## src/rtl/mem_port_arbiter.sv

```systemverilog
// Arbitrates one shared single-port RAM between the IF fetch path and the MEM
// load/store path. MEM has fixed priority; stuck accesses time out with a sticky bus_err.
module mem_port_arbiter #(
  parameter int unsigned TIMEOUT = 255
) (
  input  logic        clk,
  input  logic        rst,
  input  logic        if_req,
  input  logic [31:0] if_addr,
  output logic [31:0] if_rdata,
  output logic        if_ack,
  input  logic        mem_req,
  input  logic        mem_we,
  input  logic [31:0] mem_addr,
  input  logic [31:0] mem_wdata,
  output logic [31:0] mem_rdata,
  output logic        mem_ack,
  output logic        ram_cs,
  output logic        ram_we,
  output logic [31:0] ram_addr,
  output logic [31:0] ram_din,
  input  logic [31:0] ram_dout,
  input  logic        ram_ready,
  output logic        if_stall,
  output logic        mem_stall,
  output logic        bus_err
);

  typedef enum logic [1:0] {IDLE, BUSY_IF, BUSY_MEM, RESP} state_t;

  localparam logic [7:0]  CNT_LAST = 8'(TIMEOUT - 1);
  localparam logic [31:0] ERR_DATA = 32'hDEADBEEF;

  state_t      state_q;
  logic [7:0]  cnt_q;
  logic [31:0] addr_q;
  logic [31:0] wdata_q;
  logic [31:0] if_rdata_q;
  logic [31:0] mem_rdata_q;
  logic        if_ack_q;
  logic        mem_ack_q;
  logic        ram_cs_q;
  logic        ram_we_q;
  logic        bus_err_q;

  always_ff @(posedge clk) begin
    if (rst) begin
      state_q     <= IDLE;
      cnt_q       <= '0;
      addr_q      <= '0;
      wdata_q     <= '0;
      if_rdata_q  <= '0;
      mem_rdata_q <= '0;
      if_ack_q    <= 1'b0;
      mem_ack_q   <= 1'b0;
      ram_cs_q    <= 1'b0;
      ram_we_q    <= 1'b0;
      bus_err_q   <= 1'b0;
    end else begin
      if_ack_q  <= 1'b0;
      mem_ack_q <= 1'b0;
      unique case (state_q)
        IDLE: begin
          cnt_q <= '0;
          if (mem_req) begin
            state_q  <= BUSY_MEM;
            addr_q   <= mem_addr;
            wdata_q  <= mem_wdata;
            ram_cs_q <= 1'b1;
            ram_we_q <= mem_we;
          end else if (if_req) begin
            state_q  <= BUSY_IF;
            addr_q   <= if_addr;
            ram_cs_q <= 1'b1;
            ram_we_q <= 1'b0;
          end
        end
        BUSY_IF, BUSY_MEM: begin
          // ram_ready wins over the timeout on the last allowed cycle
          if (ram_ready || cnt_q == CNT_LAST) begin
            state_q  <= RESP;
            cnt_q    <= '0;
            ram_cs_q <= 1'b0;
            ram_we_q <= 1'b0;
            if (state_q == BUSY_IF) begin
              if_ack_q   <= 1'b1;
              if_rdata_q <= ram_ready ? ram_dout : ERR_DATA;
            end else begin
              mem_ack_q <= 1'b1;
              if (!ram_we_q) mem_rdata_q <= ram_ready ? ram_dout : ERR_DATA;
            end
            if (!ram_ready) bus_err_q <= 1'b1;
          end else begin
            cnt_q <= cnt_q + 8'd1;
          end
        end
        RESP:    state_q <= IDLE;
        default: state_q <= IDLE;
      endcase
    end
  end

  assign if_rdata  = if_rdata_q;
  assign if_ack    = if_ack_q;
  assign mem_rdata = mem_rdata_q;
  assign mem_ack   = mem_ack_q;
  assign ram_cs    = ram_cs_q;
  assign ram_we    = ram_we_q;
  assign ram_addr  = addr_q;
  assign ram_din   = wdata_q;
  assign bus_err   = bus_err_q;
  assign if_stall  = if_req & ~if_ack_q;
  assign mem_stall = mem_req & ~mem_ack_q;

endmodule

```

## config.mk

```make
export PLATFORM = ihp-sg13g2
export DESIGN_NAME = mem_port_arbiter
export DESIGN_NICKNAME = d
export VERILOG_FILES = /design/src/rtl/mem_port_arbiter.sv
export SDC_FILE = /design/constraint.sdc
export NUM_CORES = 1
export LEC_CHECK = 0
export BUFFER_PORTS_ARGS = -buffer_cell sg13g2_buf_2
export CAP_MARGIN = 20
export CELL_PAD_IN_SITES_DETAIL_PLACEMENT = 2
export CELL_PAD_IN_SITES_GLOBAL_PLACEMENT = 2
export CORE_MARGIN = 20
export CORE_UTILIZATION = 29
export CTS_CLUSTER_DIAMETER = 30
export DETAILED_ROUTE_END_ITERATION = 7
export PLACE_DENSITY_LB_ADDON = 0.1
export SYNTH_ARGS = -nofsm -noshare
export SYNTH_HDL_FRONTEND = slang
export SYNTH_SLANG_ARGS = --single-unit
```

## constraint.sdc

```tcl
create_clock -name clk -period 1.36 [get_ports clk]
set_input_delay 0 -clock clk [delete_from_list [all_inputs] [get_ports clk]]
set_output_delay 0 -clock clk [all_outputs]
set_load 0.02 [all_outputs]
```

### Word level (Yosys, flattened, before mapping)

Cells that the tools add are included.

* register bits after elaboration: 143
* input bits: 134
* output and inout bits: 135
* word-level logic and storage cells: 58

* $add $sub $neg: 1
* equal/unequal tests: 6
* muxes and demuxes: 18
* bitwise operators: 9
* reductions and logical operators: 13

Operator list (number)
* two-way mux 32 bit: 3
* case mux 8 bit (2 select lines): 1
* AND reduction 3 bit: 3
* adder 8 x 1 -> 8 bit, second input constant: 1
* equality test 8 bit, second input constant: 1
* two-way mux 8 bit: 1
* two-way mux 1 bit: 7
* inverter 1 bit: 7
* two-way mux 2 bit: 3
* case mux 2 bit (3 select lines): 1
* AND reduction 2 bit: 3
* equality test 2 bit, second input constant: 2
* case mux 1 bit (2 select lines): 2
* AND reduction 4 bit: 1
* nonzero test 2 bit: 2
* != test 3 bit, second input constant: 1
* OR reduction 3 bit: 1
* AND 1 bit: 2
* equality test 2 x 1 -> 1 bit, second input constant: 1
* logical NOT 2 bit: 1
* != test 2 bit, second input constant: 1
* OR reduction 2 bit: 1
* logical OR 1 bit: 1

### Longest topological paths before layout

Gate-level depths: netlist (run 1).

* word-level depth: 4
* depth in mapped cells: 8
* depth with buffers taken out: 4

### Worst setup path after synthesis (run 1)

OpenSTA, ideal clock, no wires.

* kind: register -> register
* from: reg cnt_q[2]
* to: reg if_rdata_q[10], in the netlist if_rdata[10]
* library setup time: 0.138 ns
* data arrival time: 1.064 ns
* data required time: 1.222 ns
* path slack: 0.158 ns
* cell stages (with the launch flop): 9
* path buffers: 4
* clock period less this slack: 1.202 ns
* cells stage by stage: dfrbpq_1 -> buf_16 -> and4_1 -> nand4_1 -> buf_4 -> a21o_1 -> buf_8 -> buf_16 -> a221oi_1

* cells in the longest elaborated chain, start to end: 3

RTL lines
* start: declaration: line 35 `logic [7:0] cnt_q;`
* start signal: assignment: line 94 `cnt_q <= cnt_q + 8'd1;`
* equality test 8 bit: line 80 `if (ram_ready || cnt_q == CNT_LAST) begin`
* logical OR 1 bit: line 80
* AND reduction 3 bit (no line)
* end signal: assignment: line 87 `if_rdata_q <= ram_ready ? ram_dout : ERR_DATA;`
* end: declaration: line 38 `logic [31:0] if_rdata_q;`

No other way between the ends.
A chain may end at the register's enable or synchronous reset.

### Final worst setup path (run 1)

* from: reg cnt_q[3]
* to: reg if_rdata_q[21], in the netlist if_rdata[21]

Same word-level chain as after synthesis.

==> metrics, run 1 <==
Post-synth top cells 143 x dfrbpq_1, 102 x nand2_1, 75 x inv_1; crit path kind flop to flop; Final min period approximately 1.3 ns; skew final 0.0141 ns; top cells by area, synth dfrbpq_1 57%, nand2_1 6.0%, a221oi_1 5.9%, mux2_1 4.7%, nor2_1 4.1%; clock transition at the registers of the reported paths 0.03 ns; peak supply drop 0.0199 V; r2r setup slk 0.07 ns; Worst Hold Path Cells 3; flops & latches, synth 143; Well-Tap Cells 0; Fmax achieved 775 MHz; first-pass GRT wire length roughly 58000 um; Layout area overhead 57.6%; gr usage total 0.0830; CTS Buf Count 49; Yosys top cell area share 0.567; Worst-Skew Late Latency 0.38 ns; setup violators final 0; cell taking the most area after synthesis dfrbpq_1; initial antenna violation count 0; worst r2r src cnt_q[3]$_SDFFE_PP0P_; syn avg cell area between 15 and 20 um^2; status finished with violations; Clock H-tree levels 5; Arr. time, crit path roughly 1.5 ns; Cell Chain, Critical Path and4_1 -> nand4_1 -> a21o_2 -> buf_1 -> a221oi_1; Max FO, Critical Path 7; post-route clock period utilization 0.949; overall power roughly 13 mW; gpl congestion about 0.57; Worst EP required 1.58 ns; Top FF cell, synth dfrbpq_1; initial drt markers 274; largest net degree at the start of global routing 17; Hold Vio Cnt, Final 0; Slew HR 0.859; TritonCTS Sinks 143; Final HPWL DP 28000 um; fin util 0.472; CP max stage delay 0.24 ns; Core Footprint ~0.041 mm^2; sequential element share of the synthesized area 0.567; Die Y 246 um; # rows 53; Worst Setup End Kind flop; Post-Syn Instances slightly below 700; Initial Utilization 0.300; Warnings, synthesis 1; synth unique cells 32; Detail Route Antenna Nets 0; CTS max path bufs 3; Pleak 1470 nW; startpoint type of the worst setup path flop; port bufs 268; share of layout cells above drive strength 1 0.261; Worst Hold Class primary input to flop; routed wire length between 30000 and 40000 um; Die X approximately 250 um; vias in the first global route between 7000 and 8000; Sum Neg Setup Slack 0 ns; violated checks max-fanout violations; most numerous cell in the Yosys netlist dfrbpq_1; pre-CTS setup slack 0.0139 ns; postcts setup bufs 0; hold endpoint state_q[1]$_SDFFE_PP0P_; reg2reg end if_rdata[21]$_SDFFE_PP0P_; n_diodes 0; max-slew violation count 0; PwrDens 664 mW/mm^2; max-fanout violation count 1; worst slew pin tran 0.354 ns; drt wl/cell 28.7 um; post-synthesis cell area 0.0124 mm^2; Hold Startpoint mem_req; die area 0.0607 mm^2; post-DR vias/cell 4.99; total number of vias 6621; drt first pass iters 4; # DRC 0; io pins 269; grt ovf 0; slowest stage cell, crit path a21o_2; CTS tree built; Setup WS post-layout 0.0700 ns; final layout net count around 1400; clk root buf buf_8; maximum capacitance violations 0; R2R depth 5
-- cell type report --
class | instances | area [um^2]
clock buffer | 49 | 1500
timing repair buffer | 488 | 5310
tie | 143 | 1040
multi-input combinational | 413 | 4120
clock inverter | 15 | 81.6
fill | 2680 | 21800
inverter | 76 | 419
sequential | 143 | 7010
-- worst max path at each step --
stage	endpoint	startpoint	slack (ns)	depth (start not counted)
6_report	if_rdata[21]$_SDFFE_PP0P_	cnt_q[3]$_SDFFE_PP0P_	0.07	5
5_1_grt	if_rdata[21]$_SDFFE_PP0P_	cnt_q[5]$_SDFFE_PP0P_	-0.02	5
4_1_cts	mem_rdata[5]$_SDFFE_PP0P_	cnt_q[5]$_SDFFE_PP0P_	0.01	5
3_5_place_dp	mem_rdata[5]$_SDFFE_PP0P_	cnt_q[5]$_SDFFE_PP0P_	0.01	5
3_3_place_gp	mem_rdata[3]$_SDFFE_PP0P_	cnt_q[5]$_SDFFE_PP0P_	0.04	5
2_1_floorplan	if_rdata[10]$_SDFFE_PP0P_	cnt_q[2]$_SDFFE_PP0P_	0.16	8
-- per-stage QoR --
stage	instance area [um^2]	hold WS, ns	cells
2_1_floorplan	13400	0.0965	833
3_3_place_gp	15700	0.174	1130
3_5_place_dp	15700	0.177	1130
4_1_cts	19500	0.00200	1327
5_1_grt	19500	0.0133	1327
6_report	19500	0.0142	1327
-- routing by layer --
metal / vias up / GRT usage / routed length (um)
Metal1: 3541 / - / -
Metal2: 3042 / 0.203 / 20700
Metal3: 38 / 0.133 / 16900
Metal4: 0 / 0.00335 / 539
Metal5: - / 0 / 0
-- worst max-delay path: cells and delay by family, from the launching register on --
kind / cells / cell delay [ns]
AOI/OAI and AO/OA: 2 / 0.41
buffers and inverters: 1 / 0.15
DFF: 1 / 0.21
and+or+nand+nor: 2 / 0.38
-- layout by cell type (no fill, tap or decap), types with 2 or more instances in the layout --
cell	synthesis	routed
buf_2	10	280
dfrbpq_1	143	143
tiehi	1	143
dlygate4sd3_1	0	133
nand2_1	102	101
inv_1	75	90
nor2_1	70	70
buf_1	30	69
a221oi_1	50	50
a21oi_1	44	44
nor3_1	34	34
buf_8	10	34
mux2_1	32	32
o21ai_1	22	22
buf_16	5	16
nor2b_1	12	12
nand2b_1	8	8
nand4_1	7	7
xor2_1	5	5
nor4_1	5	5
buf_4	3	5
a22oi_1	4	4
and2_1	4	3
nor2_2	2	2
a21o_2	0	2
a21oi_2	2	2
and4_2	2	2
-- state kept, by name (all words and copies together), names as in the netlist --
| name | cells |
|---|---|
| if_rdata | 32 |
| mem_ack | 1 |
| ram_we | 1 |
| state_q | 2 |
| ram_cs | 1 |
| mem_rdata | 32 |
| cnt_q | 8 |
| ram_addr | 32 |
| if_ack | 1 |
| bus_err | 1 |
| ram_din | 32 |
-- what timing repair did --
| action | 4_1_cts | 5_1_grt |
|---|---|---|
| gates resized for setup | 0 | 7 |
| hold endpoints to repair | 132 | 0 |
| endpoints found under the setup margin | 0 | 43 |
| hold buffers | 133 | 0 |
-- kinds of logic (layout without fill, tap and decap cells) --
logic type,count (synthesis),in the layout,synth area share
AO/OA/AOI/OAI,125,125,0.116
flip-flops,143,143,0.567
XOR/XNOR,5,5,0.00587
multiplexers,32,32,0.0470
other,1,143,0.000587
buffers and inverters,134,628,0.0999
AND/OR/NAND/NOR,251,251,0.164
-- report_power, final --
part	switching (mW)	internal (mW)
combinational	0.846	0.764
clock	1.58	3.52
sequential	0.115	6.11
(Power assumes the default switching activity.)
==> run 2, diff against run 1 <==
==> constraint.sdc (replaced) <==
create_clock -name clk -period 1.36 [get_ports clk]
set_input_delay 0.136 -clock clk [delete_from_list [all_inputs] [get_ports clk]]
set_output_delay 0.136 -clock clk [all_outputs]
set_load 0.02 [all_outputs]
==> run 2 against run 1 <==
Against the previous run:
- the run still ends with max-fanout violations unresolved
- die area stayed put
- count of clock-buffer cells in the layout stayed put
- register-to-register slack barely moved
- combinational power down 12%
- fmax is 0.61% higher
- setup slack improved by 0.0078 ns
- clock skew is 0.0084 ns lower
- total power shrank 1.6%
- final cell count is 5.6% lower
- sequential share of layout area increased by 2.4 points
- sequential cell count is the same
- global-route usage decreased by 0.59 points
- critical path type unchanged
==> metrics, run 2 (synthesis gave the netlist of run 1 again) <==
port bufs 268 (unchanged); max-fanout violation count 1 (unchanged); Metal4 wire len 224 um (-58%); Multi-input gate area 0.00411 mm^2 (-0.18%); skew final 0.00569 ns (-0.00841 ns); vias in the first global route 7248 (-6.0%); post-route clock period utilization 0.943 (-0.00577); Reg area 0.00701 mm^2 (unchanged); Die Y 246 um (unchanged); routed length on Metal3 16200 um (-4.0%); Placed Area 0.0157 mm^2 (-0.22%); Worst EP required 1.58 ns (about the same); most frequent cell on the critical path buf_2; Initial Utilization 0.300 (unchanged); setup violators final 0 (unchanged); first-pass GRT wire length 53600 um (-6.8%); Die X 246 um (unchanged); worst slew pin tran 0.353 ns (-0.000926 ns); Pleak 1520 nW (+3.6%); initial drt markers 203 (-26%); Max FO, Critical Path 8 (+1); CTS tree built; Hold Startpoint ram_dout[17]; # DRC 0 (unchanged); Worst-Skew Late Latency 0.37 ns (about the same); most frequent cells in the layout 283 x buf_2, 143 x dfrbpq_1, 143 x tiehi; hold endpoint if_rdata[17]$_SDFFE_PP0P_; CP max stage delay 0.21 ns (-0.03 ns); slowest stage cell, crit path dfrbpq_1; post-DR vias/cell 4.99 (about the same); Cell Chain, Critical Path and4_1 -> nand4_1 -> buf_2 -> a21o_2 -> buf_2 -> a221oi_1; io pins 269 (unchanged); clk root buf buf_8; maximum capacitance violations 0 (unchanged); Layout area overhead 47.7%; pre-CTS setup slack -0.0240 ns (-0.0379 ns); grt ovf 0 (unchanged); reg2reg end mem_rdata[27]$_SDFFE_PP0P_; worst r2r src cnt_q[5]$_SDFFE_PP0P_; die area 0.0607 mm^2 (unchanged); CTS max path bufs 3 (unchanged); filler instances 2733 (+2.0%); Worst Setup End Kind flop; R2R depth 6 (+1); PwrDens 697 mW/mm^2 (+4.9%); # rows 53 (unchanged); Metal2 Wirelength 19100 um (-7.7%); peak supply drop 0.0323 V (+62%); Core Footprint 0.0413 mm^2 (unchanged); CTS Buf Count 49 (unchanged); violated checks max-fanout violations; initial antenna violation count 0 (unchanged); Well-Tap Cells 0 (unchanged); Final min period 1.28 ns (-0.00785 ns); drt first pass iters 4 (unchanged); hold slack 0.0271 ns (+0.0129 ns); total number of vias 6256 (-5.5%); Clock H-tree levels 5 (unchanged); TritonCTS Sinks 143 (unchanged); gr busiest metal Metal2; final layout net count 1374 (-5.1%); largest net degree at the start of global routing 17 (unchanged); Arr. time, crit path 1.50 ns (about the same); gpl congestion 0.567 (-0.19%); share of layout cells above drive strength 1 0.275 (+0.0130); routed wire length 35600 um (-6.8%); Final HPWL DP 28000 um (-0.12%); Worst Hold Path Cells 4 (+1); Fmax achieved 780 MHz (+0.61%); drt wl/cell 28.4 um (-1.3%); Sum Neg Setup Slack 0 ns (unchanged); Detail Route Antenna Nets 0 (unchanged); commonest non-fill, non-tap cell in the layout buf_2; Worst Hold Class primary input to flop; Hold Vio Cnt, Final 0 (unchanged); crit path kind flop to flop; r2r setup slk 0.08 ns (about the same); gr usage total 0.0771 (-0.00589); overall power 12.7 mW (-1.6%); grt Metal2 use 0.189 (-0.0143); fin area 0.0183 mm^2 (-6.3%); Slew HR 0.859 (about the same); fin util 0.442 (-0.0296); Finished Layout Cells 1253 (-5.6%); Inst Count DP 1128 (-0.18%); Metal3 Use GR 0.126 (-0.00708); clock transition at the registers of the reported paths 0.03 ns (about the same); max-slew violation count 0 (unchanged); GR Util Metal4 0 (-0.00335); n_diodes 0 (unchanged); startpoint type of the worst setup path flop; status finished with violations; Setup WS post-layout 0.0778 ns (+0.00785 ns)
-- run 2: changes by cell type in the layout (fill, tap and decap cells not counted), sizes merged --
cell | before | now
dlygate4sd3 | 133 | 60
buf | 404 | 403
-- run 2: area by class of cell --
| cell class | count | area share |
|---|---|---|
| multi-input combinational | 413 | 0.225 |
| inverter | 76 | 0.0230 |
| tie | 143 | 0.0569 |
| clock buffer | 49 | 0.0824 |
| clock inverter | 15 | 0.00447 |
| timing repair buffer | 414 | 0.224 |
| sequential | 143 | 0.384 |
-- run 2: how the worst max path moves through the flow --
stage | start | to | cells after the start
2_1_floorplan | cnt_q[2]$_SDFFE_PP0P_ | if_rdata[10]$_SDFFE_PP0P_ | 8
3_3_place_gp | cnt_q[5]$_SDFFE_PP0P_ | mem_rdata[3]$_SDFFE_PP0P_ | 5
3_5_place_dp | cnt_q[5]$_SDFFE_PP0P_ | mem_rdata[5]$_SDFFE_PP0P_ | 5
4_1_cts | cnt_q[5]$_SDFFE_PP0P_ | if_rdata[12]$_SDFFE_PP0P_ | 5
5_1_grt | cnt_q[5]$_SDFFE_PP0P_ | mem_rdata[24]$_SDFFE_PP0P_ | 6
6_report | cnt_q[5]$_SDFFE_PP0P_ | mem_rdata[27]$_SDFFE_PP0P_ | 6
-- run 2: layer usage --
metal	share of wire	vias up
Metal1	-	3400
Metal2	0.54	2835
Metal3	0.46	21
Metal4	0.0063	0
Metal5	0	-
-- run 2: timing repair --
| item | in CTS | in global routing |
|---|---|---|
| cloned | 0 | 0 |
| setup endpoints to repair | 2 | 64 |
| endpoints found under the hold margin | 84 | 1 |
| pin swaps | 0 | 1 |
| setup buffers | 0 | 1 |
| gates resized for setup | 1 | 4 |
| hold buffers | 59 | 1 |
-- run 2: where the power goes --
group	switching (mW)	internal (mW)	total (mW)
registers	0.110	6.11	6.22
logic	0.800	0.618	1.42
clock network	1.56	3.52	5.08
total	2.47	10.2	12.7
-- run 2: worst max-delay path, delay by kind of cell, from the launching register on --
kind | cells | cell delay [ns]
and+or+nand+nor | 2 | 0.28
buffers and inverters | 2 | 0.26
DFF | 1 | 0.21
AOI/OAI and AO/OA | 2 | 0.38
==> run 3, diff against run 2 <==
BUFFER_PORTS_ARGS = -buffer_cell sg13g2_buf_1   (was -buffer_cell sg13g2_buf_2)
==> run 3 against run 2 <==
Against the previous run:
- clock skew grew 0.011 ns
- largest cell class unchanged
- final cell count barely moved
- critical endpoint is now mem_rdata[10]$_SDFFE_PP0P_
- the run still ends with max-fanout violations unresolved
- via count is 0.70% higher
- critical path type unchanged
==> metrics, run 3 (synthesis gave the netlist of run 1 again) <==
status finished with violations; violated checks max-fanout violations; fin area 0.0179 mm^2 (-1.7%); port bufs 268 (unchanged); Well-Tap Cells 0 (unchanged); total number of vias 6300 (+0.70%); Worst-Skew Late Latency 0.38 ns (about the same); clk root buf buf_8; startpoint type of the worst setup path flop; Hold Startpoint if_addr[28]; gpl congestion 0.569 (+0.34%); grt ovf 0 (unchanged); Inst Count DP 1122 (-0.53%); filler instances 2769 (+1.3%); Max FO, Critical Path 8 (unchanged); Detail Route Antenna Nets 0 (unchanged); max-slew violation count 0 (unchanged); Final HPWL DP 27700 um (-1.0%); Hold Vio Cnt, Final 0 (unchanged); commonest non-fill, non-tap cell in the layout buf_1; Sum Neg Setup Slack 0 ns (unchanged); Pleak 1530 nW (+0.19%); hold slack 0.0479 ns (+0.0208 ns); Slew HR 0.844 (-0.0148); Arr. time, crit path 1.49 ns (about the same); Layout area overhead 45.2%; most frequent cells in the layout 323 x buf_1, 143 x dfrbpq_1, 143 x tiehi; CTS Buf Count 49 (unchanged); pre-CTS setup slack -0.00634 ns (+0.0176 ns); vias in the first global route 7311 (+0.87%); largest net degree at the start of global routing 17 (unchanged); Fmax achieved 794 MHz (+1.8%); peak supply drop 0.00975 V (-70%); crit path kind flop to flop; Finished Layout Cells 1254 (+0.080%); io pins 269 (unchanged); overall power 12.7 mW (-0.50%); Initial Utilization 0.300 (unchanged); R2R depth 6 (unchanged); post-DR vias/cell 5.02 (+0.62%); r2r setup slk 0.10 ns (+0.02 ns); share of layout cells above drive strength 1 0.0702 (-0.204); max-fanout violation count 1 (unchanged); Worst Hold Path Cells 4 (unchanged); clock transition at the registers of the reported paths 0.03 ns (about the same); die area 0.0607 mm^2 (unchanged); drt first pass iters 4 (unchanged); skew final 0.0172 ns (+0.0115 ns); maximum capacitance violations 0 (unchanged); fin util 0.435 (-0.00770); initial drt markers 250 (+23%); routed wire length 35700 um (+0.29%); Worst Setup End Kind flop; reg2reg end mem_rdata[10]$_SDFFE_PP0P_; Die X 246 um (unchanged); # rows 53 (unchanged); CTS max path bufs 3 (unchanged); CTS tree built; initial antenna violation count 0 (unchanged); n_diodes 0 (unchanged); Worst EP required 1.59 ns (about the same); hold endpoint ram_addr[28]$_SDFFE_PP0P_; TritonCTS Sinks 143 (unchanged); unrepaired setup endpoints after global routing false; final layout net count 1375 (+0.073%); Final min period 1.26 ns (-0.0228 ns); first-pass GRT wire length 53900 um (+0.43%); Placed Area 0.0153 mm^2 (-2.6%); Core Footprint 0.0413 mm^2 (unchanged); Setup WS post-layout 0.101 ns (+0.0228 ns); drt wl/cell 28.4 um (+0.21%); worst r2r src cnt_q[5]$_SDFFE_PP0P_; post-route clock period utilization 0.926 (-0.0167); Die Y 246 um (unchanged); Clock H-tree levels 5 (unchanged); setup violators final 0 (unchanged); # DRC 0 (unchanged); Worst Hold Class primary input to flop; worst slew pin tran 0.390 ns (+0.0371 ns); gr usage total 0.0778 (+0.000644); PwrDens 705 mW/mm^2 (+1.3%)
## run 3: changes by cell type in the layout (fill, tap and decap cells not counted), sizes merged
cell | before | now
dlygate4sd3 | 60 | 64
buf | 403 | 400
## run 3: area by class of cell
cell class,count,area [um^2],area share
clock buffers,49,1500,0.0839
clock inverters,15,81.6,0.00455
inverters,76,419,0.0234
multi-input cells,413,4120,0.230
flip-flops and latches,143,7010,0.391
tie cells,143,1040,0.0579
repair buffers,415,3770,0.210
## run 3: worst max-delay path by stage
stage                            startpoint                         end  cells after the start
global route        state_q[1]$_SDFFE_PP0P_  mem_rdata[30]$_SDFFE_PP0P_                      6
finish                cnt_q[5]$_SDFFE_PP0P_  mem_rdata[10]$_SDFFE_PP0P_                      6
detailed placement    cnt_q[5]$_SDFFE_PP0P_  mem_rdata[10]$_SDFFE_PP0P_                      5
CTS                   cnt_q[5]$_SDFFE_PP0P_  mem_rdata[10]$_SDFFE_PP0P_                      5
floorplan             cnt_q[2]$_SDFFE_PP0P_   if_rdata[10]$_SDFFE_PP0P_                      8
global placement      cnt_q[5]$_SDFFE_PP0P_   mem_rdata[3]$_SDFFE_PP0P_                      5
## run 3: worst max-delay path, stage by stage, from the launching register on
cell and delay (ns):
dfrbpq_1 0.21, and4_1 0.18, nand4_1 0.09, buf_2 0.11
a21o_2 0.21, buf_1 0.15, a221oi_1 0.17
## run 3: per-layer routing
metal | GRT usage | vias to the layer above | wire length (um)
Metal3 | 0.129 | 19 | 16500
Metal5 | 0 | - | 0
Metal2 | 0.187 | 2875 | 18900
Metal4 | 0.00135 | 0 | 246
Metal1 | - | 3406 | -
## run 3: power by group
part / internal (mW) / switching, mW
logic: 0.551 / 0.808
registers: 6.11 / 0.111
clock network: 3.52 / 1.56
total: 10.2 / 2.47
## run 3: what timing repair did
item | 4_1_cts | 5_1_grt
endpoints found under the setup margin | 2 | 33
hold buffers | 64 | 0
gates resized for setup | 1 | 3
pin swaps | 0 | 2
setup buffers | 0 | 4
endpoints found under the hold margin | 94 | 0
